## src/rtl/spi_target.sv

```systemverilog
// SPI target (CPHA=0, CPOL=POLARITY) with a 4-word CPU register file.
// Define SPI_TARGET_FIFO_EN to replace the single RX holding register with a 4-entry FIFO.
module spi_target #(
  parameter bit POLARITY = 1'b1
) (
  input  logic        clk,
  input  logic        resetq,
  input  logic        select,
  input  logic [3:0]  we,
  input  logic        rd,
  input  logic [1:0]  addr,
  input  logic [31:0] wdata,
  output logic [31:0] rdata,
  input  logic        spi_sck,
  input  logic        spi_ss_n,
  input  logic        spi_mosi,
  output logic        spi_miso,
  output logic        spi_miso_oe,
  output logic        interrupt
);

  typedef enum logic {IDLE = 1'b0, SHIFT = 1'b1} state_t;

  state_t      state, state_nxt;
  logic        sck_p0, sck_p1, sck_p2;
  logic        ss_p0, ss_p1, ss_p2, ss_armed;
  logic        mosi_p0, mosi_p1;
  logic        lead_edge, trail_edge, ss_fall, ss_rise, ss_active;
  logic        shifting, start, leaving, lead, trail, reload;
  logic [2:0]  bit_cnt;
  logic [7:0]  rx_shift, tx_shift, tx_hold, rx_byte;
  logic        tx_empty, rx_overrun, tx_underrun, frame_end;
  logic [2:0]  ctrl;
  logic        wr_data, wr_stat, wr_ctrl, pop_req, rx_push;
  logic        pop, push, rx_full_after_pop, rx_valid;
  logic [7:0]  rx_data;
  logic [2:0]  rx_level;
  logic        unused_bits;

  assign unused_bits = ^{we[3:1], wdata[31:8]};

  // Stage p0..p2: pin synchronisers; SS flops reset low so a held-low SS
  // never looks like a falling edge until it has been seen high once.
  always_ff @(posedge clk or negedge resetq) begin
    if (!resetq) begin
      sck_p0   <= POLARITY;
      sck_p1   <= POLARITY;
      sck_p2   <= POLARITY;
      ss_p0    <= 1'b0;
      ss_p1    <= 1'b0;
      ss_p2    <= 1'b0;
      ss_armed <= 1'b0;
      mosi_p0  <= 1'b0;
      mosi_p1  <= 1'b0;
    end else begin
      sck_p0   <= spi_sck;
      sck_p1   <= sck_p0;
      sck_p2   <= sck_p1;
      ss_p0    <= spi_ss_n;
      ss_p1    <= ss_p0;
      ss_p2    <= ss_p1;
      ss_armed <= ss_armed | ss_p1;
      mosi_p0  <= spi_mosi;
      mosi_p1  <= mosi_p0;
    end
  end

  assign lead_edge  = POLARITY ? (~sck_p1 & sck_p2) : (sck_p1 & ~sck_p2);
  assign trail_edge = POLARITY ? (sck_p1 & ~sck_p2) : (~sck_p1 & sck_p2);
  assign ss_fall    = ss_armed & ~ss_p1 & ss_p2;
  assign ss_rise    = ss_p1 & ~ss_p2;
  assign ss_active  = ss_armed & ~ss_p1;

  always_ff @(posedge clk or negedge resetq) begin
    if (!resetq) state <= IDLE;
    else         state <= state_nxt;
  end

  always_comb begin
    state_nxt = state;
    case (state)
      IDLE:    if (ss_fall && ctrl[0]) state_nxt = SHIFT;
      SHIFT:   if (ss_rise || !ctrl[0]) state_nxt = IDLE;
      default: state_nxt = IDLE;
    endcase
  end

  always_comb begin
    shifting    = (state == SHIFT);
    start       = (state == IDLE) & ss_fall & ctrl[0];
    leaving     = shifting & (ss_rise | ~ctrl[0]);
    lead        = shifting & ~leaving & lead_edge;
    trail       = shifting & ~leaving & trail_edge;
    spi_miso_oe = ctrl[0] & shifting;
  end

  assign wr_data = select & we[0] & (addr == 2'd0);
  assign wr_stat = select & we[0] & (addr == 2'd1);
  assign wr_ctrl = select & we[0] & (addr == 2'd2);
  assign pop_req = select & rd & (addr == 2'd0);
  assign rx_byte = {rx_shift[6:0], mosi_p1};
  assign rx_push = lead & (bit_cnt == 3'd7);
  assign reload  = start | (trail & (bit_cnt == 3'd0));

  // Shifters, TX hold and sticky flags; a CPU write lands after any reload in the same cycle.
  always_ff @(posedge clk or negedge resetq) begin
    if (!resetq) begin
      bit_cnt     <= 3'd0;
      rx_shift    <= 8'hFF;
      tx_shift    <= 8'hFF;
      tx_hold     <= 8'h00;
      tx_empty    <= 1'b1;
      rx_overrun  <= 1'b0;
      tx_underrun <= 1'b0;
      frame_end   <= 1'b0;
      ctrl        <= 3'd0;
    end else begin
      if (start || leaving) begin
        bit_cnt <= 3'd0;
      end else if (lead) begin
        bit_cnt  <= bit_cnt + 3'd1;
        rx_shift <= rx_byte;
      end
      if (reload)     tx_shift <= tx_empty ? 8'hFF : tx_hold;
      else if (trail) tx_shift <= {tx_shift[6:0], 1'b1};
      if (reload) tx_empty <= 1'b1;
      if (wr_data) begin
        tx_hold  <= wdata[7:0];
        tx_empty <= 1'b0;
      end
      if (wr_stat && wdata[2]) rx_overrun  <= 1'b0;
      if (wr_stat && wdata[3]) tx_underrun <= 1'b0;
      if (wr_stat && wdata[5]) frame_end   <= 1'b0;
      if (rx_push && rx_full_after_pop) rx_overrun  <= 1'b1;
      if (reload && tx_empty)           tx_underrun <= 1'b1;
      if (shifting && ss_rise)          frame_end   <= 1'b1;
      if (wr_ctrl) ctrl <= wdata[2:0];
    end
  end

`ifdef SPI_TARGET_FIFO_EN
  logic [7:0] fifo_mem [4];
  logic [1:0] rd_ptr, wr_ptr;
  logic [2:0] rx_count;

  assign pop               = pop_req & (rx_count != 3'd0);
  assign rx_full_after_pop = (rx_count == 3'd4) & ~pop;
  assign push              = rx_push & ~rx_full_after_pop;
  assign rx_valid          = (rx_count != 3'd0);
  assign rx_data           = rx_valid ? fifo_mem[rd_ptr] : 8'h00;
  assign rx_level          = rx_count;

  always_ff @(posedge clk) begin
    if (push) fifo_mem[wr_ptr] <= rx_byte;
  end

  always_ff @(posedge clk or negedge resetq) begin
    if (!resetq) begin
      rd_ptr   <= 2'd0;
      wr_ptr   <= 2'd0;
      rx_count <= 3'd0;
    end else begin
      if (pop)  rd_ptr <= rd_ptr + 2'd1;
      if (push) wr_ptr <= wr_ptr + 2'd1;
      rx_count <= rx_count + {2'b0, push} - {2'b0, pop};
    end
  end
`else
  logic [7:0] rx_hold;
  logic       rx_full;

  assign pop               = pop_req & rx_full;
  assign rx_full_after_pop = rx_full & ~pop;
  assign push              = rx_push & ~rx_full_after_pop;
  assign rx_valid          = rx_full;
  assign rx_data           = rx_hold;
  assign rx_level          = 3'd0;

  always_ff @(posedge clk or negedge resetq) begin
    if (!resetq) begin
      rx_hold <= 8'h00;
      rx_full <= 1'b0;
    end else if (push) begin
      rx_hold <= rx_byte;
      rx_full <= 1'b1;
    end else if (pop) begin
      rx_full <= 1'b0;
    end
  end
`endif

  always_comb begin
    rdata = '0;
    case (addr)
      2'd0:    rdata[7:0] = rx_data;
      2'd1:    rdata[8:0] = {rx_level, frame_end, ss_active, tx_underrun,
                             rx_overrun, tx_empty, rx_valid};
      2'd2:    rdata[2:0] = ctrl;
      default: rdata = '0;
    endcase
  end

  assign spi_miso  = tx_shift[7];
  assign interrupt = (rx_valid & ctrl[1]) | (frame_end & ctrl[2]);

endmodule

```

## config.mk

```make
export PLATFORM = ihp-sg13g2
export DESIGN_NAME = spi_target
export DESIGN_NICKNAME = d
export VERILOG_FILES = /design/src/rtl/spi_target.sv
export SDC_FILE = /design/constraint.sdc
export NUM_CORES = 1
export LEC_CHECK = 0
export BUFFER_PORTS_ARGS = -buffer_cell sg13g2_buf_1
export CORE_MARGIN = 20
export CORE_UTILIZATION = 48
export CTS_BUF_LIST = sg13g2_buf_8
export CTS_CLUSTER_DIAMETER = 40
export CTS_CLUSTER_SIZE = 8
export DETAILED_ROUTE_END_ITERATION = 8
export PLACE_DENSITY_LB_ADDON = 0.3
export SLEW_MARGIN = 30
export SYNTH_ARGS = -nofsm -noshare
export SYNTH_HDL_FRONTEND = slang
export SYNTH_SLANG_ARGS = --single-unit
```

## constraint.sdc

```tcl
create_clock -name clk -period 0.9 [get_ports clk]
set_input_delay 0.09 -clock clk [delete_from_list [all_inputs] [get_ports clk]]
set_output_delay 0.09 -clock clk [all_outputs]
set_load 0.02 [all_outputs]
```

==> impl_metrics.ini, run 1 <==
[place]
dp.cells = 326
gp_congestion = 0.473
dpl.hpwl_um = 6400
placedInstanceArea_um2 = 5110
io_buffers = 28

[worst_setup_path]
cp.arrival_ns = 1.06
critical_path_required_ns = 0.95
startpoint_type = flip-flop
worstSetupPathType = reg -> reg
critPathCaptureType = flip-flop
crit_fanout = 6

[drt]
routed_wl_um = 8150
drtAntennaViolNets = 0
wl_per_cell_um = 22.8
vias = 1899
drt_iter0_drc = 99
routed_via_density = 5.32
remaining_drc_errors = 0
dr.pass1.iters = 4

[yosys]
ys_ff_latch = 52
synthFlopType = dfrbpq_1
yosys_warnings = 1
syn_inst = 245
synth_cell_types = 30
syn_area_um2 = 4470
syn_area_per_cell_um2 = 18.3
synth-seq-area-share = 0.570

[grt]
grt_max_degree = 9
grt_pass1_vias = 1999
grt_pass1_wl_um = 12600
overflow = 0
track_usage = 0.0620
antenna_found_initial = 0

[floorplanning]
n_tap_cell = 0
die_area_um2 = 18600
pin_count = 80
coreArea_um2 = 8710
die_width_um = 137
rows = 24
initial_core_util = 0.514
fp.dieH_um = 137

[sta]
setup_violations = 21
worst_slew_pin_slew_ns = 0.196
rsz0062_at_grt = yes
finalMaxSlewViolations = 0
hold_viol = 0
relSlewSlack = 0.922
finClkSkew_ns = 0.00300
fmax_mhz = 992
min_period_ns = 1.01
fin_crit_sh = 1.12
fin_ws_ns = -0.108
drv_fanout = 0

[cells_and_area]
fillers = 441
regArea_um2 = 2560
drive_above_1_share = 0.176
syn_to_final_growth_pct = 26.5
antenna_cells = 0
finalInstanceArea_um2 = 5660
final_nets = 397
multi_input_area_um2 = 1610
layout_commonest_cell = buf_1
final_cells = 357
layout_common_cells = buf_1 (76), dfrbpq_1 (44), o21ai_1 (26), tielo (24), inv_1 (22)

[power_and_ir_drop]
vdd_ir_drop_max_mv = 7.69
power_density_nw_per_um2 = 1060
p_leak_nw = 224

[clock_network]
cts.path.max_buffers = 2
clk_latency_ns = 0.18
cts.sinks = 52
htreeDepth = 3
cts_tree = done
path_clk_slew_ns = 0.03
clock-root-buffer = buf_8
cts_buffers = 9

[run_status]
violations = setup timing
status = finished, violations left

[worst_hold_path]
min_path_type = in -> reg

[job]
drv_cap = 0
[timing repair]
item / in CTS / in global routing
pin swaps: 12 / 20
endpoints found under the setup margin: 23 / 34
endpoints found under the hold margin: 2 / 0
hold buffers: 2 / 0
setup buffers: 8 / 7
resized for setup: 24 / 17
[worst max-delay path: stages (launching register included)]
cell and delay, ns:
dfrbpq_2 0.18, and3_1 0.12, nand4_1 0.18, buf_2 0.15, buf_1 0.09, o21ai_1 0.11, o21ai_1 0.06
[registers in the layout, indices dropped and copies added, names as in the netlist, 3 cells and up]
name	count
rx_data	8
tx_hold	8
tx_shift	8
rx_shift	7
bit_cnt	3
ctrl	3
[cell usage after synthesis (2+ instances only)]
library cell,number,share of area
mux2_1,20,0.081
and4_1,2,0.0065
xnor2_1,2,0.0065
and2_1,8,0.016
nand2_1,14,0.023
nor3_1,4,0.0081
a21oi_1,13,0.026
or2_1,5,0.010
buf_4,3,0.0097
o21ai_1,26,0.053
a21o_1,2,0.0057
nor3_2,3,0.011
buf_1,27,0.044
nor2_1,6,0.0097
nand2b_1,14,0.028
buf_2,3,0.0061
dfrbpq_1,52,0.57
nand4_1,4,0.0097
nor2b_1,5,0.010
a22oi_1,2,0.0049
a221oi_1,7,0.023
inv_1,15,0.018
[cell type report]
type	count	share of cell area
clock buffers	9	0.0375
tie cells	24	0.0308
repair buffers	106	0.171
multi-input cells	143	0.285
clock inverters	7	0.00674
flip-flops and latches	52	0.453
inverters	16	0.0164
[routing by layer]
| metal | track usage | wire (µm) | vias up | part of all wire |
|---|---|---|---|---|
| Metal5 | 0 | 0 | - | 0 |
| Metal4 | 0 | 35 | 0 | 0.0043 |
| Metal3 | 0.0920 | 3180 | 14 | 0.39 |
| Metal2 | 0.165 | 4930 | 829 | 0.61 |
| Metal1 | - | - | 1056 | - |
[kinds of logic (layout without fill, tap and decap cells)]
family          count (synthesis)  in the layout  share of synthesized area
compound gates                 50             50                      0.112
xor+xnor                        3              3                    0.00974
buf+inv                        49            138                     0.0803
flops                          52             52                      0.570
mux                            20             20                     0.0811
other cells                     1             24                    0.00162
simple gates                   70             70                      0.145
[path summary, 6_finish.rpt]
| check | start | endpoint | slack [ns] | cells after the start |
|---|---|---|---|---|
| min in group asynchronous | resetq | rx_shift[4]$_DFFE_PN1P_ | 0.21 | 2 |
| setup / recovery | bit_cnt[2]$_DFFE_PN0P_ | rx_data[5]$_DFFE_PN0P_ | -0.11 | 6 |
| hold reg to reg | sck_p0$_DFF_PN1_ | sck_p1$_DFF_PN1_ | 0.19 | 0 |
| hold / removal | spi_sck | sck_p0$_DFF_PN1_ | 0.02 | 2 |
| max in group asynchronous | resetq | tx_hold[4]$_DFFE_PN0P_ | 0.43 | 3 |
| setup reg to reg | bit_cnt[2]$_DFFE_PN0P_ | rx_data[5]$_DFFE_PN0P_ | -0.11 | 6 |
[power by group]
part           internal, W  switching (W)
clock network     0.000759       0.000559
registers          0.00363       0.000155
logic             0.000440       0.000453
[through the flow]
| stage | setup slack, ns | hold slack, ns | utilization | TNS (ns) | power [W] |
|---|---|---|---|---|---|
| after floorplan | -0.0438 | 0.122 | - | -0.0612 | 0.00431 |
| after global placement | -0.109 | 0.175 | 0.586 | -1.22 | 0.00457 |
| after detailed placement | -0.119 | 0.179 | 0.586 | -1.25 | 0.00460 |
| after CTS | -0.0817 | 0.0134 | 0.639 | -1.15 | 0.00599 |
| after global routing | -0.177 | 0.00840 | 0.650 | -2.96 | 0.00625 |
| final | -0.108 | 0.0237 | 0.650 | -1.27 | 0.00600 |
Power figures use the tool's default switching activity.
==> run 2: changes to the inputs <==
Settings changed: CELL_PAD_IN_SITES_DETAIL_PLACEMENT from default to 0, CELL_PAD_IN_SITES_GLOBAL_PLACEMENT from default to 1, CORE_UTILIZATION 48 to 38.
==> run 2 against run 1 <==
The run still ends with setup timing unresolved; combinational power down 2.7%; first-iteration DRC count grew 2.0%; hold slack worse by 0.0083 ns; sequential share of layout area increased by 0.92 points; global-route usage fell by 1.0 points; total power fell by 0.33%; register-to-register slack improved by 0.04 ns; sequential cell count did not move; largest power group unchanged.
==> impl_metrics.ini, run 2 (same netlist as run 1, synthesis figures left out) <==
[clock_network]
cts_buffers = 9
clk_latency_ns = 0.18
cts_tree = done
clock-root-buffer = buf_8
cts.path.max_buffers = 2
path_clk_slew_ns = 0.03
htreeDepth = 3
cts.sinks = 52

[cells_and_area]
multi_input_area_um2 = 1600
layout_commonest_cell = buf_1
antenna_cells = 0
syn_to_final_growth_pct = 23.9
layout_common_cells = buf_1 (56), dfrbpq_1 (45), o21ai_1 (26), tielo (24), inv_1 (22)
drive_above_1_share = 0.177
final_cells = 339
final_nets = 379
fillers = 637
regArea_um2 = 2560

[power_and_ir_drop]
combinationalPowerShare = 0.145
p_leak_nw = 375
p_sw_w = 0.00116
clkPwrFrac = 0.224
switching_share = 0.195
power_density_nw_per_um2 = 1080
vdd_ir_drop_max_mv = 14.3
finalPower_w = 0.00598
p_int_w = 0.00482
p_seq_frac = 0.631

[floorplanning]
die_area_um2 = 22000
fp.dieH_um = 148
n_tap_cell = 0
die_width_um = 148
initial_core_util = 0.406
coreArea_um2 = 11000
pin_count = 80
rows = 27

[worst_setup_path]
timing.rr.end = rx_shift[4]$_DFFE_PN1P_
path_cells = nand2_2 > buf_2 > nor3_2 > buf_8 > mux2_1
cp.arrival_ns = 1.02
startpoint_type = flip-flop
worst-r2r-cell-count = 5
path_delay_family = buffers and inverters
crit_fanout = 7
worstSetupPathType = reg -> reg
path_buf_inv = 2
worstSetupPathDepth = 5
slowest_stage = dfrbpq_2
max_stage_delay_ns = 0.20
critical_path_required_ns = 0.96
r2r_start = ctrl[0]$_DFFE_PN0P_
critPathCaptureType = flip-flop
r2r_slack_ns = -0.07

[worst_hold_path]
min_path_type = in -> reg
hold_depth = 2
min_to = sck_p0$_DFF_PN1_
hold_start = spi_sck

[sta]
drv_fanout = 0
finalMaxSlewViolations = 0
fmax_mhz = 1040
finClkSkew_ns = 0.00376
fin_ws_ns = -0.0654
fin_crit_sh = 1.07
relSlewSlack = 0.881
worst_slew_pin_slew_ns = 0.299
hold_viol = 0
setup_violations = 29
rsz0062_at_grt = yes
min_period_ns = 0.965

[drt]
routed_via_density = 5.36
wl_per_cell_um = 24.3
wl_metal2_um = 4730
dr.pass1.iters = 4
drtAntennaViolNets = 0
vias = 1818
wl_metal4_um = 83
drt_iter0_drc = 101
metal3_length_um = 3430
remaining_drc_errors = 0
routed_wl_um = 8240

[run_status]
violations = setup timing
status = finished, violations left

[place]
dp.cells = 316
gp_congestion = 0.498
io_buffers = 28
dpl.hpwl_um = 6420

[grt]
track_usage = 0.0516
grt_pass1_vias = 1962
grt_max_degree = 9
overflow = 0
antenna_found_initial = 0
grt_pass1_wl_um = 12400

[job]
drv_cap = 0
-- run 2: area by class of cell --
cell class	instances	area share
Clock buffer	9	0.0383
Clock inverter	7	0.00688
Inverter	16	0.0167
Multi-Input combinational cell	143	0.288
Sequential cell	52	0.462
Tie cell	24	0.0314
Timing Repair Buffer	88	0.156
-- run 2: metrics by stage --
step / setup slack, ns / area, µm² / util / setup TNS, ns / hold WS [ns]
2_1_floorplan: -0.0438 / 4670 / - / -0.0612 / 0.122
3_3_place_gp: -0.0590 / 5110 / 0.464 / -0.900 / 0.174
3_5_place_dp: -0.0811 / 5110 / 0.464 / -1.20 / 0.174
4_1_cts: -0.0621 / 5460 / 0.495 / -1.09 / 0.00306
5_1_grt: -0.131 / 5540 / 0.503 / -2.87 / 0.0170
6_report: -0.0654 / 5540 / 0.503 / -1.18 / 0.0154
-- run 2: how the worst max path moves through the flow --
stage / start / to / slack (ns)
after floorplan: shifting$_DFF_PN0_ / rx_data[0]$_DFFE_PN0P_ / -0.04
after detailed placement: sck_p1$_DFF_PN1_ / rx_data[7]$_DFFE_PN0P_ / -0.08
final: ctrl[0]$_DFFE_PN0P_ / rx_shift[4]$_DFFE_PN1P_ / -0.07
after global placement: bit_cnt[1]$_DFFE_PN0P_ / tx_shift[4]$_DFFE_PN1P_ / -0.06
after global routing: sck_p1$_DFF_PN1_ / rx_data[7]$_DFFE_PN0P_ / -0.13
after CTS: ctrl[0]$_DFFE_PN0P_ / rx_data[7]$_DFFE_PN0P_ / -0.06
-- run 2: metal layers --
layer   vias to the layer above  part of all wire  global-route usage
Metal1                     1013                 -                   -
Metal2                      790              0.57               0.134
Metal3                       15              0.42              0.0789
Metal4                        0             0.010                   0
Metal5                        -                 0                   0
-- run 2: power groups by stage --
stage | Combinational [W] | Clock, W | Sequential [W]
finish | 0.000868 | 0.00134 | 0.00377
global route | 0.000961 | 0.00145 | 0.00380
CTS | 0.000834 | 0.00137 | 0.00378
detailed placement | 0.000806 | 0 | 0.00380
global placement | 0.000799 | 0 | 0.00380
floorplan | 0.000557 | 0 | 0.00375
-- run 2: repair_timing --
action,4_1_cts,5_1_grt
setup buffers,3,3
hold buffers,2,0
endpoints found under the setup margin,31,32
endpoints found under the hold margin,2,0
pin swaps,4,7
gates resized for setup,14,13
==> run 3: changes to the inputs <==
Settings changed: SETUP_SLACK_MARGIN from default to 0.2.
==> run 3 against run 2 <==
The flow still finishes with violations (setup timing); fmax increased by 3.0%; register-to-register slack improved by 0.03 ns; first-iteration DRC count decreased by 14%; critical path depth unchanged; count of clock-buffer cells in the layout unchanged; critical path type unchanged; largest cell class unchanged.
==> impl_metrics.ini, run 3 (same netlist as run 1, synthesis figures left out) <==
[run_status]
status = finished, violations left
violations = setup timing

[sta]
min_period_ns = 0.937
hold_viol = 0
fin_ws_ns = -0.0374
finClkSkew_ns = 0.00288
fmax_mhz = 1070
hold_slack_ns = 0.0172
drv_fanout = 0
relSlewSlack = 0.919
rsz0062_at_grt = yes
fin_crit_sh = 1.04
finalMaxSlewViolations = 0
setup_tns_ns = -0.535
worst_slew_pin_slew_ns = 0.204
setup_violations = 25

[cells_and_area]
finalInstanceArea_um2 = 5910
final_cells = 354
drive_above_1_share = 0.291
antenna_cells = 0
final_nets = 394
layout_commonest_cell = buf_1
syn_to_final_growth_pct = 32.2
layout_common_cells = buf_1 (54), dfrbpq_1 (40), buf_8 (27), buf_2 (27), o21ai_1 (26)

[drt]
drtAntennaViolNets = 0
wl_metal4_um = 56
dr.pass1.iters = 4
routed_wl_um = 8490
wl_per_cell_um = 24.0
remaining_drc_errors = 0
metal3_length_um = 3450
vias = 1861
routed_via_density = 5.26
wl_metal2_um = 4980
drt_iter0_drc = 87

[floorplanning]
coreArea_um2 = 11000
fp.dieH_um = 148
n_tap_cell = 0
initial_core_util = 0.406
rows = 27
pin_count = 80
die_area_um2 = 22000
die_width_um = 148

[clock_network]
cts.path.max_buffers = 2
cts.sinks = 52
htreeDepth = 3
cts_buffers = 9
clock-root-buffer = buf_8
clk_latency_ns = 0.18
path_clk_slew_ns = 0.03
cts_tree = done

[grt]
grt_pass1_vias = 2043
track_usage = 0.0543
overflow = 0
antenna_found_initial = 0
grt_pass1_wl_um = 12900
grt_max_degree = 9

[place]
io_buffers = 28
dp.cells = 321
placedInstanceArea_um2 = 5110
dpl.hpwl_um = 6420
gp_congestion = 0.474

[worst_setup_path]
critPathCaptureType = flip-flop
max_stage_delay_ns = 0.20
timing.rr.end = tx_shift[7]$_DFFE_PN1P_
path_delay_family = simple AND/OR/NAND/NOR gates
r2r_slack_ns = -0.04
cp.arrival_ns = 0.97
worst-r2r-cell-count = 5
r2r_start = bit_cnt[1]$_DFFE_PN0P_
startpoint_type = flip-flop
crit_fanout = 4
path_buf_inv = 1
slowest_stage = mux2_1
path_cells = buf_8 > nor3_2 > mux2_1 > and2_1 > a221oi_1
critical_path_required_ns = 0.94
worstSetupPathType = reg -> reg

[power_and_ir_drop]
power_density_nw_per_um2 = 1040
p_leak_nw = 361
vdd_ir_drop_max_mv = 13.6
finalPower_w = 0.00614

[worst_hold_path]
min_path_type = in -> reg
hold_depth = 2
hold_start = spi_sck
min_to = sck_p0$_DFF_PN1_

[job]
drv_cap = 0
-- run 3: changes by cell type in the layout (fill, tap and decap cells not counted), moves of 5 or more --
cell      change
buf_4         -5
a21oi_2       +8
dfrbpq_1      -5
dfrbpq_2      +5
buf_2        +12
a21oi_1       -8
buf_8        +10
-- run 3: how the worst max path moves through the flow --
stage	from	endpoint	slack, ns	cells after the start
final	bit_cnt[1]$_DFFE_PN0P_	tx_shift[7]$_DFFE_PN1P_	-0.04	5
after global routing	shifting$_DFF_PN0_	rx_data[1]$_DFFE_PN0P_	-0.1	7
after CTS	ctrl[0]$_DFFE_PN0P_	rx_data[7]$_DFFE_PN0P_	-0.05	7
after detailed placement	bit_cnt[2]$_DFFE_PN0P_	rx_data[7]$_DFFE_PN0P_	-0.08	6
after global placement	bit_cnt[2]$_DFFE_PN0P_	rx_data[7]$_DFFE_PN0P_	-0.07	6
after floorplan	ss_p2$_DFF_PN0_	rx_data[0]$_DFFE_PN0P_	-0.04	6
-- run 3: cell type report --
cell class,count,area [µm²]
inverter,16,94.3
clock buffer,9,212
tie,24,174
timing repair buffer,103,1120
clock inverter,7,38.1
sequential,52,2570
fill,615,5110
multi-input combinational,143,1700
-- run 3: layer usage --
layer,track usage,share of wire,up-vias
Metal1,-,-,1047
Metal2,0.143,0.59,799
Metal3,0.0813,0.41,15
Metal4,0,0.0066,0
Metal5,0,0,-
-- run 3: repair_timing --
item | in CTS | in global routing
gates resized for setup | 41 | 41
setup endpoints to repair | 41 | 42
endpoints found under the hold margin | 2 | 0
setup buffers | 6 | 9
hold buffers | 2 | 0
pin swaps | 15 | 26
-- run 3: per-stage QoR --
| stage | setup WS [ns] | util |
|---|---|---|
| finish | -0.0374 | 0.536 |
| global route | -0.0996 | 0.536 |
| detailed placement | -0.0828 | 0.463 |
| floorplan | -0.0436 | - |
| global placement | -0.0678 | 0.463 |
| CTS | -0.0455 | 0.511 |
-- run 3: power breakdown --
group	switching (W)	internal, W
clock	0.000574	0.000759
combinational	0.000475	0.000526
sequential	0.000162	0.00364
total	0.00121	0.00493
